--- src/rtl/gold_code_scheduler.sv ---
// gold_code_scheduler: round-robin sharing of one Gold code generator, with reseed, warm-up and framed chip streaming.
module gold_code_scheduler #(
  parameter int NREQ    = 4,
  parameter int SHIFT_W = 5,
  parameter int LEN_W   = 10,
  parameter int WARMUP  = 32
) (
  input  logic                    clkin,
  input  logic                    rstn,
  input  logic [NREQ-1:0]         req,
  input  logic [NREQ*SHIFT_W-1:0] req_shift,
  input  logic [NREQ*LEN_W-1:0]   req_len,
  output logic [NREQ-1:0]         grant,
  output logic [NREQ-1:0]         done,
  output logic                    busy,
  output logic                    gen_rstn,
  output logic [SHIFT_W-1:0]      gen_shift,
  input  logic                    gen_chip,
  output logic                    chip_out,
  output logic                    chip_valid,
  output logic                    chip_last
);
  localparam int PW = $clog2(NREQ);
  localparam int CW = LEN_W > $clog2(WARMUP + 1) ? LEN_W : $clog2(WARMUP + 1);
  typedef enum logic [2:0] {IDLE, ARB, LOAD, WARM, RUN, DONE} state_t;
  state_t state_q, state_d;
  logic [NREQ-1:0] grant_q, grant_d, done_q, done_d;
  logic [PW-1:0] rr_q, rr_d, own_q, own_d, win;
  logic [PW:0] idx;
  logic [SHIFT_W-1:0] gen_shift_q, gen_shift_d;
  logic [LEN_W-1:0] len_q, len_d, win_len;
  logic [CW-1:0] cnt_q, cnt_d;
  logic chip_out_q, chip_out_d, chip_valid_q, chip_valid_d, chip_last_q, chip_last_d, abort;
  // scan downward in offset so the nearest set bit at or after rr_q wins
  always_comb begin
    win = rr_q;
    idx = '0;
    for (int k = NREQ - 1; k >= 0; k--) begin
      idx = {1'b0, rr_q} + (PW+1)'(k);
      idx = idx >= (PW+1)'(NREQ) ? idx - (PW+1)'(NREQ) : idx;
      if (req[idx[PW-1:0]]) win = idx[PW-1:0];
    end
    win_len = req_len[win*LEN_W +: LEN_W];
  end
  always_comb begin
    state_d = state_q;
    grant_d = grant_q;
    own_d = own_q;
    rr_d = rr_q;
    gen_shift_d = gen_shift_q;
    len_d = len_q;
    cnt_d = cnt_q;
    done_d = '0;
    chip_out_d = chip_out_q;
    chip_valid_d = 1'b0;
    chip_last_d = 1'b0;
    abort = !req[own_q] && (state_q == LOAD || state_q == WARM || state_q == RUN);
    case (state_q)
      IDLE: begin
        grant_d = '0;
        state_d = |req ? ARB : IDLE;
      end
      ARB: begin
        grant_d = NREQ'(1) << win;
        own_d = win;
        rr_d = win == PW'(NREQ - 1) ? '0 : win + 1'b1;
        gen_shift_d = req_shift[win*SHIFT_W +: SHIFT_W];
        len_d = win_len;
        state_d = win_len == '0 ? DONE : LOAD;
      end
      LOAD: begin
        cnt_d = CW'(WARMUP - 1);
        state_d = WARM;
      end
      WARM: begin
        cnt_d = cnt_q == '0 ? CW'(len_q) - 1'b1 : cnt_q - 1'b1;
        state_d = cnt_q == '0 ? RUN : WARM;
      end
      RUN: begin
        chip_out_d = gen_chip;
        chip_valid_d = 1'b1;
        chip_last_d = cnt_q == '0;
        cnt_d = cnt_q - 1'b1;
        state_d = cnt_q == '0 ? DONE : RUN;
      end
      DONE: begin
        done_d = grant_q;
        state_d = IDLE;
      end
      default: state_d = IDLE;
    endcase
    if (abort) begin
      state_d = IDLE;
      grant_d = '0;
    end
  end
  always_ff @(posedge clkin) begin
    if (!rstn) begin
      state_q <= IDLE;
      grant_q <= '0;
      done_q <= '0;
      own_q <= '0;
      rr_q <= '0;
      gen_shift_q <= '0;
      len_q <= '0;
      cnt_q <= '0;
      chip_out_q <= 1'b0;
      chip_valid_q <= 1'b0;
      chip_last_q <= 1'b0;
    end else begin
      state_q <= state_d;
      grant_q <= grant_d;
      done_q <= done_d;
      own_q <= own_d;
      rr_q <= rr_d;
      gen_shift_q <= gen_shift_d;
      len_q <= len_d;
      cnt_q <= cnt_d;
      chip_out_q <= chip_out_d;
      chip_valid_q <= chip_valid_d;
      chip_last_q <= chip_last_d;
    end
  end
  assign grant = grant_q;
  assign done = done_q;
  assign busy = state_q != IDLE;
  assign gen_rstn = state_q == WARM || state_q == RUN;
  assign gen_shift = gen_shift_q;
  assign chip_out = chip_out_q;
  assign chip_valid = chip_valid_q;
  assign chip_last = chip_last_q;
endmodule

--- config.mk ---
export PLATFORM = ihp-sg13g2
export DESIGN_NAME = gold_code_scheduler
export DESIGN_NICKNAME = d
export VERILOG_FILES = /design/src/rtl/gold_code_scheduler.sv
export SDC_FILE = /design/constraint.sdc
export NUM_CORES = 1
export LEC_CHECK = 0
export BUFFER_PORTS_ARGS = -buffer_cell sg13g2_buf_1
export CELL_PAD_IN_SITES_DETAIL_PLACEMENT = 1
export CELL_PAD_IN_SITES_GLOBAL_PLACEMENT = 2
export CORE_ASPECT_RATIO = 1.4
export CORE_UTILIZATION = 38
export CTS_CLUSTER_SIZE = 7
export DETAILED_ROUTE_END_ITERATION = 8
export PLACE_DENSITY_LB_ADDON = 0.1
export SLEW_MARGIN = 20
export SYNTH_ARGS = -nofsm -noshare
export SYNTH_HDL_FRONTEND = slang
export SYNTH_SLANG_ARGS = --single-unit
export TNS_END_PERCENT = 50
--- constraint.sdc ---
create_clock -name clkin -period 2.6 [get_ports clkin]
set_input_delay 0.52 -clock clkin [delete_from_list [all_inputs] [get_ports clkin]]
set_output_delay 0.52 -clock clkin [all_outputs]
set_load 0.05 [all_outputs]
==> results of run 1 <==
## cell usage after synthesis (2+ instances only)
library cell | n | area [µm²]
dfrbpq_1 | 43 | 2107
nor4_2 | 2 | 43.55
and3_1 | 2 | 25.40
buf_4 | 3 | 43.55
a221oi_1 | 5 | 72.58
nor3_1 | 4 | 36.29
inv_1 | 8 | 43.55
nor4_1 | 3 | 32.66
xor2_1 | 3 | 43.55
nand2_1 | 12 | 87.09
nand3_1 | 4 | 36.29
buf_8 | 3 | 70.76
mux2_1 | 14 | 254.0
buf_1 | 7 | 50.80
or2_1 | 4 | 36.29
mux4_1 | 16 | 609.6
xnor2_1 | 5 | 72.58
nor2_1 | 23 | 166.9
nand2b_1 | 14 | 127.0
nand4_1 | 2 | 21.77
a21oi_1 | 17 | 154.2
a22oi_1 | 6 | 65.09
a21o_1 | 2 | 25.40
and2_1 | 27 | 244.9
nor2b_1 | 8 | 72.58
o21ai_1 | 31 | 281.2
## final cells by class
type,instances,area (µm²),area share (%)
clock buffer,9,130.6,2.196
clock inverter,5,27.22,0.4575
inverter,8,43.55,0.7319
multi-input combinational,210,2595,43.61
sequential,43,2107,35.41
tie,43,312.1,5.245
timing repair buffer,100,734.8,12.35
## sequential cells by signal, indices dropped and copies added (netlist names), 2 cells and up
| signal | flops |
|---|---|
| own_q | 2 |
| grant | 4 |
| done | 4 |
| cnt_q | 10 |
| state_q | 3 |
| len_q | 10 |
| rr_q | 2 |
| gen_shift | 5 |
## cell usage in the layout, fill, tap and decap left out, types with 2 or more instances in the layout
| cell type | count |
|---|---|
| a221oi_1 | 5 |
| a21o_1 | 2 |
| buf_1 | 98 |
| xor2_1 | 3 |
| a22oi_1 | 6 |
| and2_1 | 27 |
| buf_4 | 10 |
| dfrbpq_1 | 43 |
| a21oi_1 | 17 |
| mux2_1 | 14 |
| xnor2_1 | 5 |
| inv_1 | 13 |
| nor4_2 | 2 |
| tiehi | 43 |
| or2_1 | 4 |
| and3_1 | 2 |
| mux4_1 | 16 |
| nor2_1 | 23 |
| nand3_1 | 4 |
| nand2_1 | 12 |
| nor3_1 | 4 |
| o21ai_1 | 31 |
| nor4_1 | 3 |
| nand2b_1 | 14 |
| nand4_1 | 2 |
| nor2b_1 | 8 |
## worst max path at each step
stage	start	endpoint	slack, ns	cells past startpoint
floorplan	req[2]	state_q[0]	0.88	8
global placement	req[2]	state_q[0]	0.42	9
detailed placement	req[0]	state_q[0]	0.37	9
CTS	req[0]	state_q[0]	0.62	9
global route	state_q[1]	gen_rstn	0.50	4
finish	req[0]	state_q[0]	0.62	9
## layer usage
layer / share of wire (%) / wire [µm]
Metal2: 61 / 6639
Metal4: 0.46 / 50
Metal3: 39 / 4239
Metal5: 0 / 0
## critical path, delay by kind of cell
| family | cells | cell delay, ns |
|---|---|---|
| buf+inv | 2 | 0.39 |
| simple gates | 4 | 0.54 |
| mux | 1 | 0.31 |
| compound gates | 2 | 0.31 |
## per-stage QoR
stage / utilization [%] / setup slack (ns) / hold WS, ns / std cells
after floorplan: - / 0.8769 / 0.2750 / 317
after global placement: 45.83 / 0.4187 / 0.2783 / 404
after detailed placement: 45.83 / 0.3709 / 0.2818 / 404
after CTS: 47.08 / 0.6250 / 0.2996 / 418
after global routing: 47.08 / 0.5007 / 0.3088 / 418
final: 47.08 / 0.6241 / 0.2942 / 418
## kinds of logic (layout without fill, tap and decap cells)
kind of cell | Yosys count | count (layout) | share of synthesized area [%]
simple gates | 110 | 110 | 20.26
compound gates | 61 | 61 | 12.17
flops | 43 | 43 | 42.84
mux | 31 | 31 | 17.97
buf+inv | 21 | 122 | 4.244
xor+xnor | 8 | 8 | 2.362
other cells | 1 | 43 | 0.1476
## power by group
part,total [mW],switching [mW],internal [mW]
registers,1.22,0.105,1.11
clock network,0.295,0.162,0.133
logic,1.19,0.636,0.551
total,2.70,0.903,1.80
==> flow_summary.toml, run 1 <==
[grt]
grt_overflow = 0
grtUsageTotal_pct = 7.106
grt_pass1_vias = 2507
grt_max_degree = 9
grt_pass1_wl_mm = 17.29
antenna_found_initial = 0
grt_use_metal4_pct = 0
gr-usage-metal3_pct = 9.869
grt_busiest_layer = "Metal2"
use_metal2_pct = 19.95

[yosys]
synth_flop_cell = "dfrbpq_1"
syn_area_per_cell_um2 = 17.88
syn_inst = 275
ys_seq_area_share_pct = 42.84
yosys_warnings = 1
synth_cell_type_count = 33
ys_seq_elements = 43
synth_area_um2 = 4917

[clocking]
ctsHoldBuffers = 0
clockRootBuffer = "buf_4"
numClockSinks = 43
clockBufferDepth = 2
cts_resized = 0
clkTransAtPathRegs_ns = 0.05
numCtsBuffers = 9
clock_latency_ns = 0.23
tritoncts = "built"
h-tree-depth = 3
postCtsSetupBuffers = 0

[timing]
setup_viol_count_final = 0
finClkSkew_ns = 0.009963
clock.fmax_mhz = 506.1
tightest_slew_ns = 0.4373
fin_tns_setup_ns = 0
final_hold_viol_count = 0
timing.final.crit_share_pct = 76.00
drv_fanout = 0
rsz0062_at_grt = "no"
slew_headroom_pct = 82.56
period_minus_slack_ns = 1.976
slew_viol_final = 0

[critical_path]
slowest_delay_ns = 0.31
worstReg2RegStart = "rr_q[1]"
arrival_ns = 2.08
r2r_cells = 9
crit-reg2reg-capture = "state_q[0]"
crit_fanout = 6
worst_path_max_delay_cell = "mux4_1"
endpoint_kind = "flop"
r2r_slack_ns = 0.76
cpMostUsedCell = "buf_1"
worst-setup-path-type = "in -> reg"
cp.required_ns = 2.71
startpoint_type = "primary input"
cp_cell_sequence = "buf_1 -> nor2_1 -> nand2_1 -> a221oi_1 -> buf_1 -> mux4_1 -> nor4_2 -> nand4_1 -> o21ai_1"

[layout]
nFillCells = 896
fin_area_um2 = 5949
n_antenna_cell = 0
nNetsFinal = 482
syn2layout_area_growth_pct = 21.00
final_layout_size_suffix_gt1_share_pct = 4.306

[power]
peakVddDrop_mv = 4.099
power_mw = 2.699
p_leak_nw = 402.4
powerDensity_nw_per_um2 = 453.6

[worst_hold_path]
hold_end = "done[0]"
hold_path_class = "reg -> reg"
worstHoldStart = "grant[0]"
whs_path_depth = 1

[floorplanning]
die-area_um2 = 22240
dieWidth_um = 131.1
io_pins = 85
core-area_um2 = 12640
fp-row-count = 35
floorplan.initialDensity_pct = 38.91
die_y_um = 169.6
nWellTaps = 0

[placed_design]
place_hpwl_mm = 9.295
place_area_um2 = 5792
finalWeightedCongestion = 0.5897
io_buffers = 84

[routing]
remaining_drc_errors = 0
antenna_left = 0
route.vias.total = 2296
drt-initial-drc-count = 108
first_pass_iters = 4
drt_wl_total_mm = 10.93
route.detailed.wl_per_inst_um = 26.14
viasPerCell = 5.493

[flow_run]
max_cap_viol_count = 0

[outcome]
status = "completed"
Power figures use the tool's default switching activity.
==> run 2, diff against run 1 <==
--- a/config.mk
+++ b/config.mk
@@ -5,11 +5,12 @@
 export SDC_FILE = /design/constraint.sdc
 export NUM_CORES = 1
 export LEC_CHECK = 0
+export ABC_AREA = 1
 export BUFFER_PORTS_ARGS = -buffer_cell sg13g2_buf_1
 export CELL_PAD_IN_SITES_DETAIL_PLACEMENT = 1
 export CELL_PAD_IN_SITES_GLOBAL_PLACEMENT = 2
 export CORE_ASPECT_RATIO = 1.4
-export CORE_UTILIZATION = 38
+export CORE_UTILIZATION = 33
 export CTS_CLUSTER_SIZE = 7
 export DETAILED_ROUTE_END_ITERATION = 8
 export PLACE_DENSITY_LB_ADDON = 0.1
==> constraint.sdc (replaced) <==
create_clock -name clkin -period 2.1 [get_ports clkin]
set_input_delay 0.42 -clock clkin [delete_from_list [all_inputs] [get_ports clkin]]
set_output_delay 0.42 -clock clkin [all_outputs]
set_load 0.05 [all_outputs]
==> run 2 against run 1 <==
Setup slack worse by 0.38 ns; via count is 25% higher; clock-buffer cell count stayed put; wire length is 18% higher; non-clock buffer count is 8 higher; final area is 7.1% higher; first-iteration DRC count is 15% higher; area after synthesis is 5.9% higher; final cell count is 31% higher; die area is 17% higher; sequential share of layout area is 2.3 points lower; highest routed layer unchanged.
==> flow_summary.toml, run 2 <==
[outcome]
status = "completed"

[critical_path]
cp.required_ns = 2.15
crit-reg2reg-capture = "cnt_q[6]"
slowest_delay_ns = 0.15
cpMostUsedCell = "nor2_1"
arrival_ns = 1.90
crit_fanout = 7
endpoint_kind = "flop"
cp_cell_sequence = "buf_1 -> nor2_1 -> nor3_1 -> nor2_1 -> nand2_1 -> nand2_2 -> nand3_1 -> nand2_2 -> buf_2 -> nand2_2 -> nor2b_1 -> nor2_1 -> nand2_1 -> nor2_1 -> nor2b_2 -> nand3_1 -> a21oi_1"
worst_path_max_delay_cell = "nor3_1"
startpoint_type = "primary input"
r2r_slack_ns = 0.27
r2r_cells = 14
worst-setup-path-type = "in -> reg"
worstReg2RegStart = "cnt_q[0]"

[routing]
remaining_drc_errors = 0
wl_metal3_mm = 5.599
top_layer_used = "Metal4"
antenna_left = 0
drt-initial-drc-count = 124
viasPerCell = 5.244
drt_wl_total_mm = 12.94
wl_metal2_mm = 7.124
first_pass_iters = 4
route.vias.total = 2863
wl_metal4_um = 215
route.detailed.wl_per_inst_um = 23.70

[yosys]
yosysTopAreaCellShare_pct = 40.45
ys_seq_elements = 43
ys_seq_area_share_pct = 40.45
synth_flop_cell = "dfrbpq_1"
syn_area_per_cell_um2 = 13.22
yosys_warnings = 1
synth_area_um2 = 5207
ys_top_cells_by_count = "67 x nand2_1, 52 x nor2_1, 43 x dfrbpq_1"
syn_inst = 394
synth_cell_type_count = 29
synth_most_common_cell = "nand2_1"
ys_top_cells_by_area = "dfrbpq_1 40%, nand2_1 9.3%, nor2_1 7.2%"
yosysTopAreaCell = "dfrbpq_1"

[timing]
final_hold_viol_count = 0
setup_viol_count_final = 0
finClkSkew_ns = 0.002457
slew_viol_final = 0
period_minus_slack_ns = 1.856
tightest_slew_ns = 0.3191
slew_headroom_pct = 87.28
timing.final.crit_share_pct = 88.38
clock.fmax_mhz = 538.8
rsz0062_at_grt = "no"
drv_fanout = 0

[layout]
final_common_cell = "buf_1"
syn2layout_area_growth_pct = 22.40
multi_input_comb_area_um2 = 2694
final_cell_mix = "104 x buf_1, 67 x nand2_1, 52 x nor2_1"
n_antenna_cell = 0
final_layout_size_suffix_gt1_share_pct = 8.059
nNetsFinal = 610
nFillCells = 1202
regArea_um2 = 2110
fin_area_um2 = 6374

[placed_design]
place_area_um2 = 6127
finalWeightedCongestion = 0.5905
io_buffers = 84
place_hpwl_mm = 10.92

[worst_hold_path]
worstHoldStart = "chip_out"
whs_path_depth = 2
hold_end = "chip_out"
hold_path_class = "reg -> reg"

[floorplanning]
io_pins = 85
dieWidth_um = 141.2
die-area_um2 = 25920
floorplan.initialDensity_pct = 34.33
fp-row-count = 38
core-area_um2 = 15170
die_y_um = 183.6
nWellTaps = 0

[grt]
grt_max_degree = 9
grt_pass1_wl_mm = 20.12
grtUsageTotal_pct = 7.023
grt_overflow = 0
grt_pass1_vias = 3065
antenna_found_initial = 0

[clocking]
clockRootBuffer = "buf_8"
ctsHoldBuffers = 0
clockBufferDepth = 2
tritoncts = "built"
cts_resized = 0
clock_latency_ns = 0.17
clkTransAtPathRegs_ns = 0.03
h-tree-depth = 3
postCtsSetupBuffers = 0
numClockSinks = 43
numCtsBuffers = 9

[flow_run]
max_cap_viol_count = 0
## run 2: cell count changes after synthesis, sizes merged, moves of 16 or more
cell   change
nand2     +63
nor2      +44
inv       +32
and2      -25
a21oi     +19
mux4      -16
## run 2: final cells by class
class	count	area share [%]
Clock buffer	9	3.330
Tie cell	43	4.896
Multi-Input combinational cell	298	42.27
Timing Repair Buffer	108	12.41
Clock inverter	5	0.4270
Sequential cell	43	33.11
Inverter	40	3.558
## run 2: how the worst max path moves through the flow
stage          slack (ns)          to     from  cells past startpoint
6_report             0.24  state_q[0]   req[2]                     17
5_1_grt              0.01  state_q[0]  rr_q[0]                     17
4_1_cts              0.12  state_q[0]  rr_q[0]                     17
3_5_place_dp       -0.001  state_q[0]   req[2]                     17
3_3_place_gp         0.03  state_q[0]   req[2]                     17
2_1_floorplan        0.47  state_q[0]   req[2]                     15
## run 2: cells by family after synthesis
family	count (synthesis)	share of synthesized area, %
other	1	0.1394
flip-flops	43	40.45
buffers and inverters	52	7.666
AO/OA/AOI/OAI	92	17.56
AND/OR/NAND/NOR	193	30.56
XOR/XNOR	13	3.624
## run 2: worst max-delay path: cells and delay by family
kind / cells / cell delay (ns)
compound gates: 1 / 0.09
buf+inv: 2 / 0.22
simple gates: 14 / 1.17
## run 2: metrics by stage
stage / setup WS, ns / std cells / TNS [ns] / utilization, % / hold WS [ns]
global placement: 0.02807 / 532 / 0 / 40.39 / 0.2799
floorplan: 0.4663 / 436 / 0 / - / 0.2834
global route: 0.01168 / 546 / 0 / 42.02 / 0.3117
detailed placement: -0.001207 / 532 / -0.001207 / 40.39 / 0.2832
CTS: 0.1242 / 546 / 0 / 41.97 / 0.2926
finish: 0.2441 / 546 / 0 / 42.02 / 0.2861
## run 2: per-layer routing
metal,track usage (%),vias to the layer above
Metal5,0,-
Metal4,0.1770,0
Metal3,10.74,27
Metal2,17.96,1255
Metal1,-,1581
Power of run 2 is not shown: default switching activity piles up to over one toggle a cycle in this logic, so the estimate is an artifact.
==> run 3, diff against run 2 <==
--- a/config.mk
+++ b/config.mk
@@ -5,12 +5,11 @@
 export SDC_FILE = /design/constraint.sdc
 export NUM_CORES = 1
 export LEC_CHECK = 0
-export ABC_AREA = 1
 export BUFFER_PORTS_ARGS = -buffer_cell sg13g2_buf_1
 export CELL_PAD_IN_SITES_DETAIL_PLACEMENT = 1
 export CELL_PAD_IN_SITES_GLOBAL_PLACEMENT = 2
 export CORE_ASPECT_RATIO = 1.4
-export CORE_UTILIZATION = 33
+export CORE_UTILIZATION = 35
 export CTS_CLUSTER_SIZE = 7
 export DETAILED_ROUTE_END_ITERATION = 8
 export PLACE_DENSITY_LB_ADDON = 0.1
==> run 3 against run 2 <==
Global-route usage is 0.18 points lower; setup slack improved by 0.037 ns; maximum frequency increased by 2.0%; sequential cell count is the same; critical path depth shrank 13; final area down 6.3%; final cell count down 23%.
==> flow_summary.toml, run 3 (synthesis gave the netlist of run 1 again) <==
[outcome]
status = "completed"

[clocking]
numClockSinks = 43
ctsHoldBuffers = 0
numCtsBuffers = 9
clock_latency_ns = 0.23
clockRootBuffer = "buf_4"
clkTransAtPathRegs_ns = 0.05
h-tree-depth = 3
cts_resized = 0
postCtsSetupBuffers = 0
tritoncts = "built"
clockBufferDepth = 2

[grt]
grt_pass1_vias = 2523
grt_pass1_wl_mm = 17.52
grt_overflow = 0
grt_max_degree = 9
antenna_found_initial = 0
grtUsageTotal_pct = 6.840

[placed_design]
place_area_um2 = 5815
io_buffers = 84
finalWeightedCongestion = 0.5925
place_hpwl_mm = 9.409

[floorplanning]
core-area_um2 = 13590
nWellTaps = 0
io_pins = 85
floorplan.initialDensity_pct = 36.19
die-area_um2 = 23690
fp-row-count = 36
die_y_um = 175.2
dieWidth_um = 135.2

[flow_run]
max_cap_viol_count = 0

[routing]
route.vias.total = 2291
first_pass_iters = 5
route.detailed.wl_per_inst_um = 26.80
drt_wl_total_mm = 11.20
drt-initial-drc-count = 90
antenna_left = 0
viasPerCell = 5.481
remaining_drc_errors = 0

[timing]
final_hold_viol_count = 0
slew_viol_final = 0
slew_headroom_pct = 83.62
clock.fmax_mhz = 549.7
tightest_slew_ns = 0.4107
rsz0062_at_grt = "no"
drv_fanout = 0
timing.final.crit_share_pct = 86.63
fin_tns_setup_ns = 0
finClkSkew_ns = 0.008204
period_minus_slack_ns = 1.819
setup_viol_count_final = 0

[critical_path]
crit_buf_inv = 1
startpoint_type = "flop"
cp.required_ns = 1.68
cp_cell_sequence = "nor2b_1 -> nand2_1 -> o21ai_1 -> buf_1"
worst-setup-path-type = "reg -> out"
crit_fanout = 8
arrival_ns = 1.40
slowest_delay_ns = 0.29
critPathTopFamily = "simple AND/OR/NAND/NOR gates"
endpoint_kind = "primary output"
worst_path_max_delay_cell = "buf_1"

[layout]
final_layout_size_suffix_gt1_share_pct = 4.306
n_antenna_cell = 0
final_common_cell = "buf_1"
syn2layout_area_growth_pct = 21.48
nNetsFinal = 482
fin_area_um2 = 5973
final_cell_mix = "98 x buf_1, 43 x dfrbpq_1, 43 x tiehi"
nFillCells = 988

[power]
powerDensity_nw_per_um2 = 561.6
switching_share_pct = 33.34
p_int_mw = 2.236
peakVddDrop_mv = 8.637
pwr-share-seq_pct = 44.8
power_frac_comb_pct = 44.3
p_leak_nw = 459.5
clkPwrFrac_pct = 10.8
p_sw_mw = 1.118

[worst_hold_path]
hold_path_class = "reg -> reg"
-- run 3: through the flow --
stage	setup WS [ns]	util (%)	hold WS [ns]	power, mW	instances
after global placement	0.1197	42.80	0.2778	3.003	404
final	0.2807	43.96	0.2971	3.355	418
after detailed placement	0.03833	42.80	0.2828	3.016	404
after CTS	0.2610	43.96	0.3003	3.391	418
after floorplan	0.4769	-	0.2750	2.709	317
after global routing	0.1089	43.96	0.3120	3.580	418
-- run 3: path summary, 6_finish.rpt --
check	slack (ns)	to	from	cells past startpoint
worst max register to register	0.42	state_q[0]	rr_q[1]	8
worst min register to register	0.30	done[3]	grant[3]	1
worst min-delay path	0.30	done[3]	grant[3]	1
worst max-delay path	0.28	gen_rstn	state_q[1]	4
-- run 3: cell type report --
class / count / area [µm²] / share of cell area, %
multi-input combinational: 210 / 2595 / 43.44
sequential: 43 / 2107 / 35.27
timing repair buffer: 100 / 758.4 / 12.70
tie: 43 / 312.1 / 5.225
clock buffer: 9 / 130.6 / 2.187
inverter: 8 / 43.55 / 0.7290
clock inverter: 5 / 27.22 / 0.4557
-- run 3: power by group through the flow --
stage                     clock (mW)  sequential [mW]  combinational, mW
after CTS                      0.385             1.51               1.50
final                          0.364             1.50               1.49
after global placement             0             1.52               1.48
after global routing           0.414             1.53               1.64
after floorplan                    0             1.54               1.17
after detailed placement           0             1.52               1.49
-- run 3: routing by layer --
metal   track usage [%]  routed length [µm]  up-vias
Metal5                0                   0        -
Metal4                0                 104        0
Metal3            9.527                4243       24
Metal2            18.74                6853      991
Metal1                -                   -     1276
